**config.mk**
```make
export PLATFORM = ihp-sg13g2
export DESIGN_NAME = uart_tx_fifo_8n1
export DESIGN_NICKNAME = d
export VERILOG_FILES = /design/src/rtl/uart_tx_fifo_8n1.sv
export SDC_FILE = /design/constraint.sdc
export NUM_CORES = 1
export LEC_CHECK = 0
export BUFFER_PORTS_ARGS = -buffer_cell sg13g2_buf_2
export CAP_MARGIN = 20
export CORE_MARGIN = 24
export CORE_UTILIZATION = 40
export CTS_CLUSTER_DIAMETER = 200
export DETAILED_ROUTE_END_ITERATION = 12
export PLACE_DENSITY_LB_ADDON = 0.05
export SYNTH_ARGS = -nofsm -noshare
export SYNTH_HDL_FRONTEND = slang
export SYNTH_SLANG_ARGS = --single-unit
```
**constraint.sdc**
```tcl
create_clock -name clk -period 2.35 [get_ports clk]
set_input_delay 0.47 -clock clk [delete_from_list [all_inputs] [get_ports clk]]
set_output_delay 0.47 -clock clk [all_outputs]
set_load 0.02 [all_outputs]
```
**src/rtl/uart_tx_fifo_8n1.sv**
```systemverilog
// UART 8N1 transmitter fed by a small byte FIFO with a valid/ready write port.
// Serialises queued bytes LSB first; back-to-back frames leave no idle gap on the line.
module uart_tx_fifo_8n1 #(
   parameter int unsigned CLK_HZ     = 12000000,
   parameter int unsigned BAUD       = 9600,
   parameter int unsigned FIFO_DEPTH = 4
) (
   input  logic       clk,
   input  logic       rst,
   input  logic [7:0] txbyte,
   input  logic       senddata,
   output logic       ready,
   output logic       uarttx,
   output logic       txbusy,
   output logic       txdone
);

   localparam int unsigned CLKS_PER_BIT = CLK_HZ / BAUD;
   localparam int unsigned BAUD_W       = (CLKS_PER_BIT > 1) ? $clog2(CLKS_PER_BIT) : 1;
   localparam int unsigned PTR_W        = $clog2(FIFO_DEPTH);
   localparam int unsigned CNT_W        = $clog2(FIFO_DEPTH + 1);

   typedef enum logic [1:0] {IDLE, START, DATA, STOP} state_t;

   state_t            state, state_next;
   logic [7:0]        mem [FIFO_DEPTH];
   logic [PTR_W-1:0]  wr_ptr, rd_ptr;
   logic [CNT_W-1:0]  count;
   logic [BAUD_W-1:0] baud_cnt, baud_next;
   logic [2:0]        bit_idx, bit_next;
   logic [7:0]        shift, shift_next;
   logic              tx_next, done_next;
   logic              push, pop, bit_end;

   assign ready   = (count != CNT_W'(FIFO_DEPTH));
   assign push    = senddata && ready;
   assign txbusy  = (state != IDLE) || (count != '0);
   assign bit_end = (baud_cnt == BAUD_W'(CLKS_PER_BIT - 1));

   // Byte storage; contents need no reset since count gates every read.
   always_ff @(posedge clk) begin
      if (push) mem[wr_ptr] <= txbyte;
   end

   always_ff @(posedge clk or posedge rst) begin
      if (rst) begin
         wr_ptr <= '0;
         rd_ptr <= '0;
         count  <= '0;
      end else begin
         if (push) wr_ptr <= wr_ptr + PTR_W'(1);
         if (pop)  rd_ptr <= rd_ptr + PTR_W'(1);
         case ({push, pop})
            2'b10:   count <= count + CNT_W'(1);
            2'b01:   count <= count - CNT_W'(1);
            default: ;
         endcase
      end
   end

   // tx_next is the level for the next cycle, so the line trails the state by one clock.
   always_comb begin
      state_next = state;
      baud_next  = baud_cnt;
      bit_next   = bit_idx;
      shift_next = shift;
      pop        = 1'b0;
      tx_next    = 1'b1;
      done_next  = 1'b0;
      case (state)
         IDLE: begin
            baud_next = '0;
            bit_next  = '0;
            if (count != '0) begin
               pop        = 1'b1;
               shift_next = mem[rd_ptr];
               state_next = START;
            end
         end
         START: begin
            tx_next = 1'b0;
            if (bit_end) begin
               baud_next  = '0;
               bit_next   = '0;
               state_next = DATA;
            end else begin
               baud_next = baud_cnt + BAUD_W'(1);
            end
         end
         DATA: begin
            tx_next = shift[0];
            if (bit_end) begin
               baud_next  = '0;
               shift_next = {1'b0, shift[7:1]};
               bit_next   = bit_idx + 3'd1;
               if (bit_idx == 3'd7) state_next = STOP;
            end else begin
               baud_next = baud_cnt + BAUD_W'(1);
            end
         end
         STOP: begin
            tx_next = 1'b1;
            if (bit_end) begin
               baud_next = '0;
               done_next = 1'b1;
               if (count != '0) begin
                  pop        = 1'b1;
                  shift_next = mem[rd_ptr];
                  state_next = START;
               end else begin
                  state_next = IDLE;
               end
            end else begin
               baud_next = baud_cnt + BAUD_W'(1);
            end
         end
         default: state_next = IDLE;
      endcase
   end

   always_ff @(posedge clk or posedge rst) begin
      if (rst) begin
         state    <= IDLE;
         baud_cnt <= '0;
         bit_idx  <= '0;
         shift    <= '0;
         uarttx   <= 1'b1;
         txdone   <= 1'b0;
      end else begin
         state    <= state_next;
         baud_cnt <= baud_next;
         bit_idx  <= bit_next;
         shift    <= shift_next;
         uarttx   <= tx_next;
         txdone   <= done_next;
      end
   end

endmodule
```
-- After elaboration in Yosys (flattened, before gate mapping)
Memory sizes are Yosys's and may differ from the RTL's.
Cells that the tools add are included.
- $add $sub $neg: 6
- eq/ne operators: 13
- muxes and demuxes: 25
- reductions and logical operators: 12
- operators by type and width (cell ; number):
    2-to-1 mux 8 bit ; 3
    one-hot mux 8 bit (3 select lines) ; 1
    one-hot mux 11 bit (2 select lines) ; 1
    adder 11 x 1 -> 11 bit, second input constant ; 1
    == test 11 bit, second input constant ; 1
    2-to-1 mux 11 bit ; 1
    2-to-1 mux 2 bit ; 5
    inequality test 2 bit, second input constant ; 5
    one-hot mux 3 bit (3 select lines) ; 1
    nonzero test 3 bit ; 3
    one-hot mux 2 bit (4 select lines) ; 1
    2-to-1 mux 1 bit ; 7
    adder 3 x 1 -> 3 bit, second input constant ; 2
    == test 2 bit, second input constant ; 3
    2-to-1 mux 3 bit ; 2
    one-hot mux 3 bit (2 select lines) ; 1
    AND reduction 3 bit ; 2
    AND reduction 5 bit ; 1
    adder 2 x 1 -> 2 bit, second input constant ; 2
    == test 2 x 1 -> 1 bit, second input constant ; 2
    one-hot mux 1 bit (2 select lines) ; 2
    nonzero test 2 bit ; 2
    == test 3 bit, second input constant ; 1
    inequality test 3 bit, second input constant ; 1
    5 further kinds ; 5
- flip-flop bits (word level): 33
- memory bits (writable): 32
- input bits: 11
- output and inout bits: 4
- word-level logic and storage cells: 66
- memories: 1
- memories (name ; words ; bits a word ; rd ports ; clocked after Yosys merged registers in ; write ports ; line ; RTL):
    mem ; 4 ; 8 ; 1 ; 0 ; 1 ; 26 ; logic [7:0] mem [FIFO_DEPTH];

-- Longest topological paths before layout
Gate-level depths: netlist of the first run.
- depth in word-level cells: 6
- gate-level depth with buffers: 6

-- Least setup slack after synthesis of the first run
OpenSTA, ideal clock, no wires.
- path kind: in2reg
- start point: in senddata
- end point: mem mem[1][0]
- library setup time: 0.122 ns
- arrival time: 1.091 ns
- required time: 2.228 ns
- slack: 1.137 ns
- stages: 5
- buffers on the path: 0
- cells stage by stage: inv_1 a21oi_2 nand2_1 nor2_2 mux2_1
- longest elaborated chain between the ends: 3
- RTL lines (what ; line ; RTL):
    start: declaration ; 11 ; input logic senddata,
    logical AND 1 bit ; 36 ; assign push = senddata && ready;
    2-to-1 mux 1 bit ; 42 ; if (push) mem[wr_ptr] <= txbyte;
    2-to-1 mux 1 bit (implied by the code) ; 42 ;
    end: declaration ; 26 ;
No other way between the ends.

-- Worst setup path in the final report of the first run
- start point: reg state[0]
- end point: out txbusy
- longest elaborated chain between the ends: 2
- RTL lines (what ; line ; RTL):
    start: declaration ; 25 ; state_t state, state_next;
    start signal: assignment ; 130 ; state <= state_next;
    nonzero test 2 bit ; 37 ; assign txbusy = (state != IDLE) || (count != '0);
    logical OR 1 bit ; 37 ;
    end: declaration ; 14 ; output logic txbusy,
No other way between the ends.

==> out/metrics.cfg, run 1 <==
[outcome]
status=finished with violations
violations=max-fanout violations

[yosys]
synth_most_common_cell=dfrbpq_1
yosysWarnings=1
synth_commonest_cells=dfrbpq_1, mux2_1, nor2_1, nand2_1, inv_1
synth_cell_types=36
yosysTopAreaCell=dfrbpq_1
synthesis.area_mm2=0.005626
ys_seq_area_frac=0.5660
yosys_most_used_dff=dfrbpq_1
synthCells=252
syn_avg_cell_area_um2=22.33
synth.area.top_cells=dfrbpq_1, mux2_1, mux4_1, xnor2_1, nor2_1
yosysTopAreaCellShare=0.5660
ys_seq_elements=65

[clock_tree]
numCtsBuffers=17
cts-hold-fix-buffers=0
clock_sinks=65
cts_setup_buffers=0
h-tree-depth=4
path_clk_slew_ps=30
clk_latency_ps=340
cts_resized=0
clockRootBuffer=buf_4
cts_tree=built
cts_max_path_buffers=2

[placement]
postPlaceCellArea_mm2=0.005982
port-buffer-count=14
hpwl_um=5873
gp_congestion=0.4650
dp.cells=299

[hold_path]
hold_depth=1
min_to=rd_ptr[1]
hold_path_class=reg2reg
hp-start=rd_ptr[1]

[timing]
fin_tns_setup_ps=0
skew_ps=7.091
drv_fanout=1
drv_slew=0
setup_viol=0
fmax_mhz=611.0
period_share=0.6964
worst_pin_slew_ps=621.8
period_minus_slack_ps=1637
rsz0062_at_grt=false
slew_headroom=0.7520
hold_viol_final=0

[global_routing]
gr-total-overflow=0
grt_use_total=0.04431
antenna_found_initial=0
grt_max_degree=17
grt_pass1_vias=2096
grt_pass1_wl_um=13600

[die]
initial_core_util=0.4185
num_tap_cells=0
die_h_um=166.6
row_count=30
coreArea_mm2=0.01344
pin_count=15
die_w_um=166.6
die_area_mm2=0.02776

[critical_path]
rr_worst_depth=5
crit_type=reg2out
worstSetupStartpointType=register
crit_arrival_ps=1170
r2r_slack_ps=840
timing.rr.start=baud_cnt[0]
critPathMaxFanout=7
reg2reg_to=shift[5]
cp.required_ps=1880
critPathCaptureType=output pin

[detailed_routing]
drt_wl_total_um=8328
vias=1918
drt_iter0_markers=94
firstDrtPassIters=4
avgRoutedWirePerCell_um=25.16
ant_nets=0
drc=0
vias_per_cell=5.795

[power_and_ir_drop]
power_leakage_nw=469.0
total_power_w=0.004170
p_per_area_mw_per_mm2=646.0
ir_drop_uv=5309

[layout]
drive_above_1_share=0.1299
fin_cells=331
seq_area_mm2=0.003184
nFillCells=779
area_growth_syn_to_layout_pct=14.74
diodes=0
finalInstanceArea_mm2=0.006456
nets=329
multi_input_area_mm2=0.002306

[flow_run]
maxCapViolCount=0

-- report_power, final --
| group | switching, W | total (W) | internal (W) |
|---|---|---|---|
| clock network | 0.000333 | 0.000865 | 0.000532 |
| registers | 0.000221 | 0.00236 | 0.00214 |
| logic | 0.000355 | 0.000948 | 0.000593 |
-- logic make-up after synthesis --
logic type,synth area share
buf+inv,0.02290
compound gates,0.03127
mux,0.2025
simple gates,0.1322
xor+xnor,0.04386
flops,0.5660
other cells,0.001290
-- per-layer routing --
layer | track usage | vias to the layer above | wire (um)
Metal3 | 0.07694 | 8 | 4029
Metal4 | 0 | 0 | 28
Metal5 | 0 | - | 0
Metal1 | - | 1061 | -
Metal2 | 0.1029 | 849 | 4271
-- cell type report --
| cell class | count | area share |
|---|---|---|
| clock buffers | 17 | 0.06071 |
| clock inverters | 15 | 0.01265 |
| inverters | 11 | 0.009275 |
| multi-input cells | 167 | 0.3572 |
| flip-flops and latches | 65 | 0.4933 |
| tie cells | 32 | 0.03598 |
| repair buffers | 24 | 0.03092 |
-- stage by stage --
stage / worst slack (ps) / hold slack [ps] / utilization
after global placement: 716.8 / 266.8 / 0.4449
after detailed placement: 670.4 / 266.0 / 0.4449
after global routing: 573.4 / 295.1 / 0.4802
after CTS: 678.5 / 279.4 / 0.4802
final: 713.4 / 276.3 / 0.4802
after floorplan: 1100 / 257.3 / -
-- worst max path at each step --
| stage | start | end | slack [ps] | cells after the start |
|---|---|---|---|---|
| finish | state[0] | txbusy | 710 | 4 |
| global route | state[0] | txbusy | 570 | 4 |
| CTS | state[0] | txbusy | 680 | 4 |
| detailed placement | senddata | mem[3][7] | 670 | 5 |
| global placement | senddata | mem[3][2] | 720 | 5 |
| floorplan | rst | baud_cnt[0] | 1100 | 1 |
-- critical path: stages, from the launching register on --
cell,delay (ps)
dfrbpq_1,210
buf_1,140
nor2_1,260
nand2_1,100
buf_2,120
-- flip-flops by register name, summed over array words and instances, names as in the netlist --
signal and count:
uarttx 1, rd_ptr 2, state 2, mem 32, shift 8, txdone 1, count 3, wr_ptr 2
bit_idx 3, baud_cnt 11
-- placed cells by master, fill, tap and decap left out, types with 8 or more instances in the layout --
master    netlist  routed
nor2_1         19      19
tiehi           1      32
o21ai_1         9       9
buf_8           0      16
mux2_1         46      46
mux4_1          8       8
dfrbpq_1       65      65
buf_1           5      10
buf_2           2      14
inv_1          11      26
nand2_1        12      12
xnor2_1        10      10
(Power assumes the default switching activity.)
==> run 2: changes to the inputs <==
==> constraint.sdc (replaced) <==
create_clock -name clk -period 1.7 [get_ports clk]
set_input_delay 0.34 -clock clk [delete_from_list [all_inputs] [get_ports clk]]
set_output_delay 0.34 -clock clk [all_outputs]
set_load 0.02 [all_outputs]
==> run 2 against run 1 <==
Sequential cell count unchanged; the run still ends with max-fanout violations unresolved; register-to-register slack got worse by 510 ps; largest cell class unchanged; via count increased by 0.47%; highest routed layer unchanged; sequential share of layout area shrank 0.41 points.
==> out/metrics.cfg, run 2 (synthesized netlist as in run 1, its figures left out) <==
[placement]
port-buffer-count=14
postPlaceCellArea_mm2=0.006037
hpwl_um=5833
gp_congestion=0.4639

[layout]
layout_commonest_cell=dfrbpq_1
finalInstanceArea_mm2=0.006510
area_growth_syn_to_layout_pct=15.70
largest_register_ff_count=32
reg_top3=mem (32), baud_cnt (11), shift (8)
nets=336
diodes=0
final_cell_mix=dfrbpq_1, mux2_1, tiehi
multi_input_area_mm2=0.002306
final_util=0.4842
seq_area_mm2=0.003184
largest-register=mem
drive_above_1_share=0.1331
nFillCells=767

[timing]
period_minus_slack_ps=1404
period_share=0.8256
worst_pin_slew_ps=371.3
rsz0062_at_grt=false
drv_fanout=1
fin_tns_setup_ps=0
slew_headroom=0.8519
hold_viol_final=0
fmax_mhz=712.5
skew_ps=12.08
drv_slew=0
setup_viol=0

[die]
die_area_mm2=0.02776
initial_core_util=0.4185
row_count=30
pin_count=15
die_h_um=166.6
num_tap_cells=0
coreArea_mm2=0.01344
die_w_um=166.6

[detailed_routing]
metal3RoutedLength_um=4161
wl_metal2_um=4056
avgRoutedWirePerCell_um=24.77
drt_iter0_markers=91
vias_per_cell=5.701
firstDrtPassIters=4
drt_wl_total_um=8371
vias=1927
ant_nets=0
wl_metal4_um=153
drc=0

[critical_path]
worstSetupStartpointType=register
critPathCaptureType=output pin
critPathMaxFanout=8
crit_arrival_ps=1060
crit_type=reg2out
cp.required_ps=1360

[power_and_ir_drop]
p_per_area_mw_per_mm2=883.1
ir_drop_uv=9139
power_leakage_nw=470.3

[global_routing]
gr-total-overflow=0
grt_pass1_wl_um=13570
grt_pass1_vias=2159
grt_use_total=0.04396
antenna_found_initial=0
grt_max_degree=17

[outcome]
violations=max-fanout violations
status=finished with violations

[clock_tree]
cts_max_path_buffers=2
clk_latency_ps=340
clock_sinks=65
cts_tree=built
cts_setup_buffers=0
clockRootBuffer=buf_4
h-tree-depth=4
numCtsBuffers=17
cts-hold-fix-buffers=0
path_clk_slew_ps=30
cts_resized=0

[flow_run]
maxCapViolCount=0

[hold_path]
hold_path_class=in2reg

## run 2: worst max-delay path: stages (launching register included)
cell and delay, ps:
dfrbpq_1 230, nor3_2 280, nand2_1 110, buf_2 110
## run 2: final cells by class
class / instances / share of cell area
clock buffers: 17 / 0.06020
clock inverters: 15 / 0.01254
inverters: 11 / 0.009197
multi-input cells: 167 / 0.3542
flip-flops and latches: 65 / 0.4891
tie cells: 32 / 0.03567
repair buffers: 31 / 0.03902
## run 2: per-layer routing
metal   share of wire  GRT usage
Metal5              0          0
Metal4          0.018          0
Metal3           0.50    0.07991
Metal2           0.48    0.09749
## run 2: path summary, 6_finish.rpt
check                             from   endpoint  slack (ps)  depth (start not counted)
max                           count[2]     txbusy         300                          3
min                          txbyte[6]  mem[2][6]         220                          2
max reg2reg                baud_cnt[0]   shift[0]         330                          6
min reg2reg                   shift[0]     uarttx         290                          1
max in group asynchronous          rst   shift[0]         940                          4
min in group asynchronous          rst   count[2]         390                          2
## run 2: power by group
part           switching [W]  internal (W)  total, W
logic               0.000479      0.000823   0.00130
clock network       0.000449      0.000735   0.00118
registers           0.000311       0.00295   0.00326
total                0.00124       0.00451   0.00575
## run 2: stage by stage
stage	hold WS, ps	power (W)	setup WS, ps	cells
5_1_grt	190.0	0.006064	206.4	338
4_1_cts	203.2	0.005814	281.4	338
6_report	217.8	0.005749	296.5	338
2_1_floorplan	257.3	0.004302	528.5	283
3_3_place_gp	278.1	0.004605	339.1	306
3_5_place_dp	276.4	0.004603	303.5	306
==> run 3: changes to the inputs <==
--- a/config.mk
+++ b/config.mk
@@ -5,6 +5,7 @@
 export SDC_FILE = /design/constraint.sdc
 export NUM_CORES = 1
 export LEC_CHECK = 0
+export ABC_AREA = 1
 export BUFFER_PORTS_ARGS = -buffer_cell sg13g2_buf_2
 export CAP_MARGIN = 20
 export CORE_MARGIN = 24
==> constraint.sdc (replaced) <==
create_clock -name clk -period 1.25 [get_ports clk]
set_input_delay 0.25 -clock clk [delete_from_list [all_inputs] [get_ports clk]]
set_output_delay 0.25 -clock clk [all_outputs]
set_load 0.02 [all_outputs]
==> run 3 against run 2 <==
The flow still finishes with violations (max-fanout violations); clock skew decreased by 9.3 ps; core utilization rose by 1.6 points; worst hold slack worse by 66 ps; sequential cell count did not move; combinational power shrank 31%; clock-buffer cell count unchanged; worst setup slack lost 220 ps; die area up 1.0%; synthesized area rose by 1.4%; final area grew 3.8%; clock power up 37%; synthesized cell count is 44% higher; highest routed layer unchanged.
==> out/metrics.cfg, run 3 <==
[outcome]
status=finished with violations
violations=max-fanout violations

[critical_path]
crit_family=simple AND/OR/NAND/NOR gates
worstSetupStartpointType=register
critPathSlowestCell=dfrbpq_1
path_buf_inv=1
critPathMaxFanout=4
crit_type=reg2reg
cp.required_ps=1460
critPathCaptureType=register
slowest_delay_ps=230
crit_arrival_ps=1390
path_cells=nand2_2, nor3_2, nand4_1, buf_2, nor3_2, nand2_1, nand2_1, nor2b_1

[timing]
hold-worst-slack_ps=152.0
period_minus_slack_ps=1176
drv_slew=0
drv_fanout=1
skew_ps=2.810
fmax_mhz=850.1
setup_viol=0
worst_pin_slew_ps=242.2
fin_tns_setup_ps=0
fin_ws_ps=73.73
hold_viol_final=0
period_share=0.9410
rsz0062_at_grt=true
slew_headroom=0.9034

[detailed_routing]
wl_metal2_um=4864
drt_iter0_markers=97
firstDrtPassIters=4
wl_metal4_um=74
ant_nets=0
avgRoutedWirePerCell_um=19.44
vias=2531
metal3RoutedLength_um=4234
vias_per_cell=5.362
drt_wl_total_um=9174
drc=0

[layout]
drive_above_1_share=0.1525
reg_top3=mem (32), baud_cnt (11), shift (8)
fin_cells=472
layout_commonest_cell=o21ai_1
largest_register_ff_count=32
diodes=0
area_growth_syn_to_layout_pct=18.44
largest-register=mem
final_cell_mix=o21ai_1, inv_1, dfrbpq_1
nets=470

[clock_tree]
clock_sinks=65
path_clk_slew_ps=30
cts_max_path_buffers=2
clockRootBuffer=buf_4
cts-hold-fix-buffers=0
clk_latency_ps=330
cts_tree=built
numCtsBuffers=17
h-tree-depth=4

[placement]
gp_congestion=0.4718
pre_cts_ws_ps=96.98
dp.cells=427
port-buffer-count=14
hpwl_um=6630

[yosys]
synth_cell_types=24
synthCells=362
synth_commonest_cells=o21ai_1, dfrbpq_1, nand2_1, inv_1, a21oi_1
yosysWarnings=1
synthesis.area_mm2=0.005706
ys_seq_area_frac=0.5580
syn_avg_cell_area_um2=15.76
synth_most_common_cell=o21ai_1
yosys_most_used_dff=dfrbpq_1
yosysTopAreaCellShare=0.5580
ys_seq_elements=65
yosysTopAreaCell=dfrbpq_1
synth.area.top_cells=dfrbpq_1, o21ai_1, nand2_1, inv_1, a21oi_1

[die]
initial_core_util=0.4227
die_h_um=167.4
die_w_um=167.4
die_area_mm2=0.02804
row_count=30
pin_count=15
coreArea_mm2=0.01350
num_tap_cells=0

[global_routing]
antenna_found_initial=0
gr-total-overflow=0
grt_use_total=0.04738
grt_pass1_vias=2665
grt_max_degree=17
grt_pass1_wl_um=15170

[power_and_ir_drop]
power_leakage_nw=450.0
p_per_area_mw_per_mm2=925.6
total_power_w=0.006256
ir_drop_uv=13260

[hold_path]
hold_path_class=in2reg

[flow_run]
maxCapViolCount=0

-- run 3: cell count changes in the layout (fill, tap and decap cells not counted), moves of 19 or more --
cell / previous run / this run
a21oi_1: 3 / 22
buf_1: 15 / 40
inv_1: 26 / 65
mux2_1: 46 / 0
nand2_1: 12 / 54
o21ai_1: 9 / 71
-- run 3: final timing paths --
kind                              from      endpoint  slack [ps]  cells after the start
setup / recovery           baud_cnt[1]  baud_cnt[10]          70                      8
hold / removal               txbyte[5]     mem[1][5]         150                      3
setup reg to reg           baud_cnt[1]  baud_cnt[10]          70                      8
hold reg to reg               shift[0]        uarttx         270                      1
max in group asynchronous          rst     wr_ptr[0]         700                      3
min in group asynchronous          rst      state[1]         240                      2
-- run 3: final cells by class --
class / count / area [um^2]
fillers: 803 / 6741
multi-input cells: 224 / 2016
inverters: 57 / 337.5
clock inverters: 15 / 81.65
tie cells: 32 / 232.2
flip-flops and latches: 65 / 3184
clock buffers: 17 / 391.9
repair buffers: 62 / 515.3
-- run 3: what timing repair did --
item | CTS | global route
endpoints found under the setup margin | 1 | 24
pin swaps | 1 | 3
resized for setup | 1 | 3
setup buffers | 1 | 13
-- run 3: cells by family after synthesis --
| logic type | share of synthesized area |
|---|---|
| flops | 0.5580 |
| compound gates | 0.1479 |
| mux | 0.003498 |
| other cells | 0.001272 |
| xor+xnor | 0.01272 |
| simple gates | 0.1866 |
| buf+inv | 0.08998 |
-- run 3: power breakdown --
part           total, W  internal (W)  switching, W
combinational  0.000891      0.000369      0.000522
clock           0.00162       0.00100      0.000622
sequential      0.00374       0.00355      0.000194
total           0.00626       0.00492       0.00134
-- run 3: tightest hold or removal path, cell delays in order --
cell     delay, ps
buf_2           60
inv_1           70
o21ai_1         70
-- run 3: routing by layer --
metal	up-vias	track usage	share of wire
Metal5	-	0	0
Metal2	1124	0.1109	0.53
Metal3	15	0.08154	0.46
Metal4	0	0	0.0081
Metal1	1392	-	-
-- run 3: metrics by stage --
step	instance area, um^2	utilization
2_1_floorplan	5931	-
3_3_place_gp	6165	0.4567
3_5_place_dp	6165	0.4567
4_1_cts	6646	0.4923
5_1_grt	6759	0.5007
6_report	6759	0.5007
